File: config.mk
export PLATFORM = asap7
export DESIGN_NAME = noc_rr_merge_split
export DESIGN_NICKNAME = d
export VERILOG_FILES = /design/src/rtl/noc_rr_merge_split.sv
export SDC_FILE = /design/constraint.sdc
export NUM_CORES = 1
export LEC_CHECK = 0
export ABC_CLOCK_PERIOD_IN_PS = 280
export BUFFER_PORTS_ARGS = -buffer_cell BUFx3_ASAP7_75t_R
export CAP_MARGIN = 15
export CORE_MARGIN = 1.5
export CORE_UTILIZATION = 48
export CORNER = TC
export DETAILED_ROUTE_END_ITERATION = 6
export PLACE_DENSITY = 0.78
export SLEW_MARGIN = 25
export SYNTH_ARGS = -nofsm -noshare
export SYNTH_HDL_FRONTEND = slang
export SYNTH_SLANG_ARGS = --single-unit
File: constraint.sdc
# times in ps, capacitances in fF
create_clock -name clk -period 280 [get_ports clk]
set_clock_uncertainty 10 [all_clocks]
set_input_delay 42 -clock clk [delete_from_list [all_inputs] [get_ports clk]]
set_output_delay 42 -clock clk [all_outputs]
set_load 5 [all_outputs]
File: src/rtl/noc_rr_merge_split.sv
// Round-robin merge of NUM_IN packet channels into a small output FIFO.
// Each FIFO entry keeps its source channel, and the address field is split off at the output.
module noc_rr_merge_split #(
    parameter int NUM_IN = 4,
    parameter int WIDTH  = 11,
    parameter int ADDR_W = 4,
    parameter int DEPTH  = 2
) (
    input  logic                        clk,
    input  logic                        reset,
    input  logic [NUM_IN-1:0]           in_valid,
    input  logic [NUM_IN*WIDTH-1:0]     in_data,
    output logic [NUM_IN-1:0]           in_ready,
    output logic                        out_valid,
    input  logic                        out_ready,
    output logic [WIDTH-ADDR_W-1:0]     out_data,
    output logic [ADDR_W-1:0]           out_addr,
    output logic [$clog2(NUM_IN)-1:0]   out_src,
    output logic [$clog2(DEPTH):0]      fifo_count
);

    localparam int SW = $clog2(NUM_IN);
    localparam int AW = $clog2(DEPTH);
    localparam int CW = AW + 1;
    localparam logic [SW-1:0] LAST_CH  = SW'(NUM_IN - 1);
    localparam logic [SW:0]   NUM_V    = (SW+1)'(NUM_IN);
    localparam logic [CW-1:0] FULL_CNT = CW'(DEPTH);

    logic [SW-1:0]     ptr;
    logic [SW-1:0]     grant_idx;
    logic              grant_any;
    logic [SW:0]       cand;
    logic [NUM_IN-1:0] rot;
    logic [NUM_IN-1:0] grant_vec;
    logic              full;
    logic              push;
    logic              pop;
    logic [WIDTH-1:0]  pkt_in;
    logic [WIDTH-1:0]  head;

    logic [AW-1:0]     wr_ptr;
    logic [AW-1:0]     rd_ptr;
    logic [CW-1:0]     count;
    logic [WIDTH-1:0]  mem     [DEPTH];
    logic [SW-1:0]     src_mem [DEPTH];

    // Rotate the valid vector so bit 0 is the channel at ptr; the lowest set bit wins.
    always_comb begin
        rot       = NUM_IN'({in_valid, in_valid} >> ptr);
        grant_any = 1'b0;
        grant_idx = '0;
        cand      = '0;
        for (int k = 0; k < NUM_IN; k++) begin
            if (!grant_any && rot[k]) begin
                grant_any = 1'b1;
                cand      = {1'b0, ptr} + (SW+1)'(k);
                grant_idx = (cand >= NUM_V) ? SW'(cand - NUM_V) : SW'(cand);
            end
        end
    end

    // A pop in the same cycle never makes room, so full blocks every channel outright.
    always_comb begin
        full      = (count == FULL_CNT);
        grant_vec = grant_any ? (NUM_IN'(1) << grant_idx) : '0;
        in_ready  = (full || reset) ? '0 : grant_vec;
        push      = |in_ready;
        pop       = out_valid && out_ready;
        pkt_in    = in_data[grant_idx*WIDTH +: WIDTH];
    end

    always_ff @(posedge clk) begin
        if (reset) begin
            ptr    <= '0;
            wr_ptr <= '0;
            rd_ptr <= '0;
            count  <= '0;
        end else begin
            if (push) begin
                wr_ptr <= wr_ptr + 1'b1;
                ptr    <= (grant_idx == LAST_CH) ? '0 : grant_idx + 1'b1;
            end
            if (pop) begin
                rd_ptr <= rd_ptr + 1'b1;
            end
            case ({push, pop})
                2'b10:   count <= count + 1'b1;
                2'b01:   count <= count - 1'b1;
                default: count <= count;
            endcase
        end
    end

    // Storage needs no reset; the occupancy count alone decides what is live.
    always_ff @(posedge clk) begin
        if (push) begin
            mem[wr_ptr]     <= pkt_in;
            src_mem[wr_ptr] <= grant_idx;
        end
    end

    always_comb begin
        head       = mem[rd_ptr];
        out_valid  = (count != '0);
        out_data   = head[WIDTH-1:ADDR_W];
        out_addr   = head[ADDR_W-1:0];
        out_src    = src_mem[rd_ptr];
        fifo_count = count;
    end

endmodule
# Word-level counts from Yosys, hierarchy flattened
# Memory sizes are Yosys's and may differ from the RTL's. A register that Yosys moved wholly into a read port is not among the register bits.
# Index checks and enable logic that the tools add are counted.
[op_classes]
addsub = 12
mul = 1
order_cmp = 4
n_eq_ne = 4
n_shift = 3
n_mux = 22
reduce_logical = 11
[op_table]
columns = ["operator", "n"]
rows = [
  ["indexed part select 44 x 7 -> 11 bit", 1],
  ["2-to-1 mux 2 bit", 9],
  ["2-to-1 mux 1 bit", 10],
  ["subtractor 2 x 1 -> 2 bit (second input constant)", 5],
  [">= comparator 3 bit (second input constant)", 3],
  ["2-to-1 mux 4 bit", 2],
  [">> shifter 8 x 2 -> 4 bit", 1],
  ["adder 2 x 2 -> 3 bit (second input constant)", 2],
  ["== test 2 bit (second input constant)", 3],
  ["multiplier 2 x 4 -> 6 bit (second input constant)", 1],
  ["adder 2 x 1 -> 2 bit (second input constant)", 2],
  ["logical AND 1 bit", 4],
  ["case mux 2 bit (2 select lines)", 1],
  ["nonzero test 2 bit", 2],
  ["OR reduction 4 bit", 1],
  ["left shift 1 x 2 -> 4 bit (first input constant)", 1],
  ["adder 2 x 1 -> 3 bit (second input constant)", 1],
  [">= comparator 2 x 3 -> 1 bit (second input constant)", 1],
  ["zero test 1 bit", 3],
  ["adder 1 bit (second input constant)", 2],
  ["== test 2 x 1 -> 1 bit (second input constant)", 1],
  ["logical OR 1 bit", 1],
]
[totals]
reg_bits = 6
ramBits = 26
input_bits = 51
output_inout_bits = 20
wordCells = 63
memories = 2
[memory_table]
columns = ["name", "depth", "width", "read_ports", "rd_clocked_by_memory_dff", "wr", "line_no", "source"]
rows = [
  ["mem", 2, 11, 1, 1, 1, "44", "logic [WIDTH-1:0] mem [DEPTH];"],
  ["src_mem", 2, 2, 1, 1, 1, "45", "logic [SW-1:0] src_mem [DEPTH];"],
]

# Logic depth before layout (Yosys ltp)
# Gate-level depths: netlist of the first run.
[depth]
ltp_word = 17
mapped_depth = 7
depth_no_buf = 5

# Worst setup path before layout of the first run
# No wires, ideal clock.
[synth_timing]
path_kind = "register to output"
start = "register ptr[1]"
end = "output in_ready[0]"
arrival_ps = 248.4
required_ps = 228.0
slack_ps = -20.4
path_stages_with_launch = 7
path_buffers = 2
cell_sequence = "DFFHQNx1 INVx1 AO21x1 AO221x1 BUFx3 BUFx3 AND3x1"
[synth_via]
elab_chain_cells = 14
word_cells_on_any_way = 33
cone_classes = "7 x add/sub; 4 x order compare; 2 x shift; 14 x mux; 6 x reduce/logical"
[synth_rtl]
columns = ["item", "line_no", "source"]
rows = [
  ["start: declaration", "29", "logic [SW-1:0] ptr;"],
  ["start signal: assignment", "81", "ptr <= (grant_idx == LAST_CH) ? '0 : grant_idx + 1'b1;"],
  ["parallel branches: the longest is 12 deep, another holds adder 2 x 1 -> 3 bit", "-", ""],
  ["2-to-1 mux 4 bit (*)", "65", "grant_vec = grant_any ? (NUM_IN'(1) << grant_idx) : '0;"],
  ["2-to-1 mux 4 bit (*)", "66", "in_ready = (full || reset) ? '0 : grant_vec;"],
  ["end: declaration", "13", "output logic [NUM_IN-1:0] in_ready,"],
]
# Mark *: on every way between the ends.

# Worst setup path after layout of the first run
[layout_timing]
start = "register ptr[1]"
end = "output in_ready[1]"
# Same word-level chain as after synthesis.

==> run summary, run 1 <==
Routed Antenna Nets: 0
Leak: 0.03540 µW
Critical Path RT: 228 ps
Nets: 379
Avg Cell Area, Syn: 0.1331 µm²
Die ar.: 124.1 µm²
top-count cell post-synth: AND2x2
first-pass iteration count of the detailed router: 3
Min Hold Slack: 3.524 ps
peak supply drop: 4.717 mV
Worst Tran Pin Value: 63.85 ps
Compound-Gate Fraction of Synth Area: 0.3480
Final Cycle Share: 1.105
flop2flop setup slack: 5 ps
H-tree Lvls: 2
Cells after Synth: 239
CP Launch Type: flip-flop
worst reg-to-reg path cell count: 7
sequential share of the synthesized area: 0.3026
Residual DRC: 0
Post-Layout Inst Area: 41.95 µm²
die span in x: 11.14 µm
Setup violations, final: 4
Layout Cells excl Fill: 385
Post-synth top cells: AND2x2 (50), DFFHQNx1 (33), AOI22x1 (23), INVx1 (23), AOI221x1 (22)
violated checks: negative setup slack
R2R Path Start: ptr[1]$_SDFFE_PP0P_
initial DRC count: 34
gr usage total: 0.06889
DR WL/cell: 1.829 µm
Ys Warns: 1
grt total ovfl: 0
cell depth of the worst setup path: 6
Largest stage delay, worst path: 61 ps
max_cap viols: 0
P per Cell Area: 19880 nW/µm²
largest family of logic cells by synthesized area: compound AO/OA/AOI/OAI gates
crit-path most repeated cell: AND2x2
Final Hold Fails: 0
cell area after placement: 40.17 µm²
flops & latches, synth: 33
Detailed Route WL: 704 µm
Placed Cells: 371
Yosys cell types: 25
Crit path buffers/inverters: 1
Core ar.: 63.42 µm²
unrepaired setup endpoints after global routing: yes
clk root buf: BUFx2
vias per inst: 6.338
worst hold start: reset
status: finished, violations left
post-synthesis simple-gate area fraction: 0.2407
CP delay by family, top: simple AND/OR/NAND/NOR gates
clock latency on the worst-skew pair: 50 ps
Slew headroom: 0.8005
Inserted Clock Buffers: 5
via count: 2440
# diodes: 0
share of synthesized cell area in full adder, half adder and majority cells: 0
Hold Path Cell Cnt: 3
Critical-path top delay cell: DFFHQNx1
Util after Layout: 0.6614
I/O Buffers: 70
Hold Crit Class: input port to flip-flop
end of the worst hold path: ptr[0]$_SDFFE_PP0P_
P&R area growth vs syn: 31.91%
Clock transition at path regs: 27 ps
Boundary Pins: 71
largest net degree at the start of global routing: 27
Post-synth top flop: DFFHQNx1
worst flop-to-flop path endpoint: ptr[1]$_SDFFE_PP0P_
fillcell total: 321
Final min period: 309.4 ps
first-pass GRT wire length: 1104 µm
CTS tree: done
number of global-route vias before repair: 2412
share of cells above drive strength 1: 0.5657
post-synthesis cell area: 31.80 µm²
Final Max Tran Viols: 0
crit path capture type: output pin
Final WS setup: -29.38 ps
Critical Path, Cell by Cell: AND2x2 -> AO21x1 -> AOI22x1 -> AND2x2 -> AND3x1 -> BUFx3
largest cells by area after synthesis: DFFHQNx1 (30%), AOI221x1 (14%), AND2x2 (14%)
Fmax: 3.232 GHz
Initial Util: 0.5014
peak fanout along the critical path: 3
hpwl dp: 565.9 µm
CTS sink cnt: 33
Setup CP Type: flip-flop to output pin
worst path arrival time: 257 ps
gpl congestion: 0.5217
Chip Height: 11.14 µm
Async S/R FF share, synth: 0
clock buffer depth: 2
std cell rows: 29
post-synth top area cell: DFFHQNx1
Synthesized Nets: 290
xor and xnor area share after synthesis: 0.02017
Synth top area share: 0.3026
## cells in the final DEF (no fill, tap or decap), drive strengths merged
master,Yosys,final
AO21,7,7
AO221,1,1
AOI21,2,2
OR2,1,1
NAND2,18,18
OR4,2,2
BUF,18,106
NOR2,5,5
AOI221,22,22
XNOR2,4,4
INV,23,23
DFFHQN,33,33
OA21,15,15
OR3,2,2
AND3,6,6
OA211,2,2
AND4,1,1
AOI22,23,23
AND2,50,50
OAI21,4,4
## routing by layer
metal	vias up	global-route usage	wire length (µm)
M7	-	0	0
M3	141	0.1302	317
M1	1012	-	-
M2	1249	0.1445	258
M5	0	0.02817	41
M6	0	0	0
M4	38	0.03377	88
## layout make-up
class | instances | area [µm²] | share of cell area
Multi-Input combinational cell | 165 | 19.51 | 0.4651
Sequential cell | 33 | 9.623 | 0.2294
Timing Repair Buffer | 100 | 9.535 | 0.2273
Tap cell | 58 | 1.691 | 0.04032
Inverter | 23 | 1.021 | 0.02433
Clock buffer | 6 | 0.5686 | 0.01356
## per-stage QoR
stage / TNS, ps / total power, µW / setup WS (ps)
after floorplan: 0 / 639.2 / 0.5243
after global placement: 0 / 733.8 / 8.806
after detailed placement: 0 / 739.9 / 6.265
after CTS: -126.2 / 826.9 / -33.65
after global routing: -142.6 / 863.3 / -36.85
final: -105.2 / 833.8 / -29.38
## flip-flops by register name, summed over array words and instances, names as in the netlist, named ones only
name / cells
rd_ptr: 1
src_mem: 4
mem: 22
fifo_count: 2
ptr: 2
wr_ptr: 1
## where the power goes
group | switching [µW] | internal [µW]
sequential | 32.2 | 240
combinational | 245 | 240
clock | 44.0 | 33.2
## kinds of logic after synthesis
family,count (synthesis)
simple gates,85
compound gates,76
buf+inv,41
flops,33
xor+xnor,4
## timing repair
item	in CTS	in global routing
endpoints found under the setup margin	4	37
pin swaps	13	5
setup buffers	6	2
gates cloned	0	2
gates resized for setup	9	7
hold buffers	0	0
## worst register-to-register path, stage by stage (launching register included)
cell and delay, ps:
DFFHQNx1 61, INVx1 20, AO21x1 27, AO221x2 40, BUFx3 29, BUFx3 28
XNOR2x2 39, OAI21x1 13
## worst max-delay path by stage
stage,from,to,slack [ps]
after floorplan,ptr[1]$_SDFFE_PP0P_,in_ready[0],0.5
after global placement,in_valid[1],mem[0][9]$_DFFE_PP_,9
after detailed placement,in_valid[1],mem[0][8]$_DFFE_PP_,6
after CTS,ptr[1]$_SDFFE_PP0P_,in_ready[1],-34
after global routing,ptr[1]$_SDFFE_PP0P_,in_ready[3],-37
final,ptr[1]$_SDFFE_PP0P_,in_ready[1],-29
Power figures use the tool's default switching activity.
==> run 2, diff against run 1 <==
ABC_CLOCK_PERIOD_IN_PS = 360   (was 280)
BUFFER_PORTS_ARGS = -buffer_cell BUFx2_ASAP7_75t_R   (was -buffer_cell BUFx3_ASAP7_75t_R)
CORE_UTILIZATION = 57   (was 48)
GPL_TIMING_DRIVEN = 0   (was not set)
PLACE_DENSITY = 0.87   (was 0.78)
clock period = 360 ps   (was 280 ps; I/O delays follow)
==> run 2 against run 1 <==
Routed wire length is 3.3% lower. Global-route usage increased by 0.67 points. Largest cell class unchanged. Register-to-register slack better by 70 ps. Highest routed layer unchanged. The run now ends clean. Final area decreased by 6.2%. Via count increased by 0.33%. Setup slack better by 40 ps. Combinational power is 31% lower.
==> run summary, run 2 (synthesis results as in run 1) <==
status: complete, no violations
vias per inst: 6.598
Detailed Route WL: 681 µm
Initial Util: 0.5853
CP delay by family, top: simple AND/OR/NAND/NOR gates
fillcell total: 308
end of the worst hold path: ptr[0]$_SDFFE_PP0P_
flop2flop setup slack: 74 ps
first-pass iteration count of the detailed router: 2
number of global-route vias before repair: 2316
Inserted Clock Buffers: 5
most frequent cells in the layout: BUFx2 (82), AND2x2 (50), DFFHQNx1 (33), INVx1 (23), AOI22x1 (23)
grt total ovfl: 0
cell depth of the worst setup path: 6
Critical Path, Cell by Cell: AND2x2 -> AO21x1 -> AOI22x1 -> AND2x2 -> AND3x1 -> BUFx2
via count: 2448
worst flop-to-flop path endpoint: mem[0][5]$_DFFE_PP_
P per Cell Area: 15760 nW/µm²
crit path capture type: output pin
clk root buf: BUFx2
Final WS setup: 10.28 ps
Min Hold Slack: 14.49 ps
Clock transition at path regs: 30 ps
worst reg-to-reg path cell count: 7
Final min period: 349.7 ps
Core ar.: 54.33 µm²
Largest stage delay, worst path: 63 ps
pre-CTS WS: 24.19 ps
Hold Crit Class: input port to flip-flop
worst path arrival time: 286 ps
die span in x: 10.47 µm
P&R area growth vs syn: 23.75%
Worst Tran Pin Value: 66.09 ps
Nets: 367
Residual DRC: 0
clock latency on the worst-skew pair: 51 ps
Final Max Tran Viols: 0
Top Registers: mem x22, src_mem x4
worst hold start: reset
H-tree Lvls: 2
CTS sink cnt: 33
unrepaired setup endpoints after global routing: no
Setup CP Type: flip-flop to output pin
max_cap viols: 0
share of cells above drive strength 1: 0.5394
first-pass GRT wire length: 1075 µm
Layout Cells excl Fill: 371
Setup violations, final: 0
Fmax: 2.859 GHz
gpl congestion: 0.5441
Routed Antenna Nets: 0
Top reg by flops: mem
std cell rows: 27
commonest non-fill, non-tap cell in the layout: BUFx2
peak supply drop: 3.209 mV
peak fanout along the critical path: 5
crit-path most repeated cell: AND2x2
clock buffer depth: 2
Critical-path top delay cell: DFFHQNx1
initial DRC count: 17
Hold Path Cell Cnt: 3
Boundary Pins: 71
DR WL/cell: 1.836 µm
Slew headroom: 0.7935
R2R Path Start: ptr[1]$_SDFFE_PP0P_
Final Hold Fails: 0
Placed Cells: 363
Design Power: 620.3 µW
largest net degree at the start of global routing: 18
gr usage total: 0.07563
Chip Height: 10.47 µm
max reg flops: 22
Critical Path RT: 296 ps
I/O Buffers: 70
Die ar.: 109.6 µm²
CP Launch Type: flip-flop
Final Cycle Share: 0.9715
Crit path buffers/inverters: 1
CTS tree: done
# diodes: 0
Leak: 0.03058 µW
Sum Neg Setup Slack: 0 ps
hpwl dp: 551.1 µm
==> run 2: changes by cell type in the layout (fill, tap and decap cells not counted) <==
cell / delta
BUFx6f: -1
AND3x4: -1
BUFx12f: -2
BUFx2: +77
INVx2: -1
BUFx3: -87
AND3x2: -1
BUFx4f: +3
AO221x1: +1
INVx1: +1
AO221x2: -1
AND3x1: +2
==> run 2: what timing repair did <==
item	CTS	global route
cloned	0	0
endpoints found under the setup margin	4	4
resized for setup	0	4
setup buffers	1	0
hold buffers	0	0
==> run 2: where the power goes <==
part	switching [µW]	total, µW	internal [µW]
clock network	36.5	72.3	35.7
logic	182	335	153
registers	26.3	213	187
total	245	620	375
==> run 2: area by class of cell <==
cell class / instances / area [µm²] / area share
multi-input cells: 165 / 19.36 / 0.4920
flip-flops and latches: 33 / 9.623 / 0.2445
repair buffers: 71 / 5.190 / 0.1319
plain buffers: 17 / 1.793 / 0.04557
well taps: 54 / 1.575 / 0.04001
inverters: 23 / 1.006 / 0.02557
clock buffers: 8 / 0.8019 / 0.02038
==> run 2: worst register-to-register path, stage by stage, from the launching register on <==
cell and delay [ps]:
DFFHQNx1 63, AND2x2 27, AO21x1 25, AO221x1 33
BUFx6f 31, BUFx4f 37, AOI22x1 29, AOI221x1 26
==> run 2: per-stage QoR <==
| stage | cell area, µm² | util |
|---|---|---|
| 2_1_floorplan | 31.80 | - |
| 3_3_place_gp | 38.48 | 0.7083 |
| 3_5_place_dp | 38.48 | 0.7083 |
| 4_1_cts | 39.28 | 0.7230 |
| 5_1_grt | 39.35 | 0.7244 |
| 6_report | 39.35 | 0.7244 |
==> run 2: how the worst max path moves through the flow <==
stage                   startpoint     endpoint  slack [ps]
3_3_place_gp           in_valid[0]  in_ready[0]          26
5_1_grt        ptr[1]$_SDFFE_PP0P_  in_ready[1]         0.8
4_1_cts        ptr[1]$_SDFFE_PP0P_  in_ready[2]         0.5
3_5_place_dp           in_valid[0]  in_ready[2]          24
2_1_floorplan  ptr[1]$_SDFFE_PP0P_  in_ready[0]          48
6_report       ptr[1]$_SDFFE_PP0P_  in_ready[3]          10
==> run 2: per-layer routing <==
layer / track usage / routed length [µm]
M5: 0.02983 / 40
M2: 0.1511 / 252
M7: 0 / 0
M4: 0.04272 / 80
M3: 0.1464 / 308
M6: 0 / 0
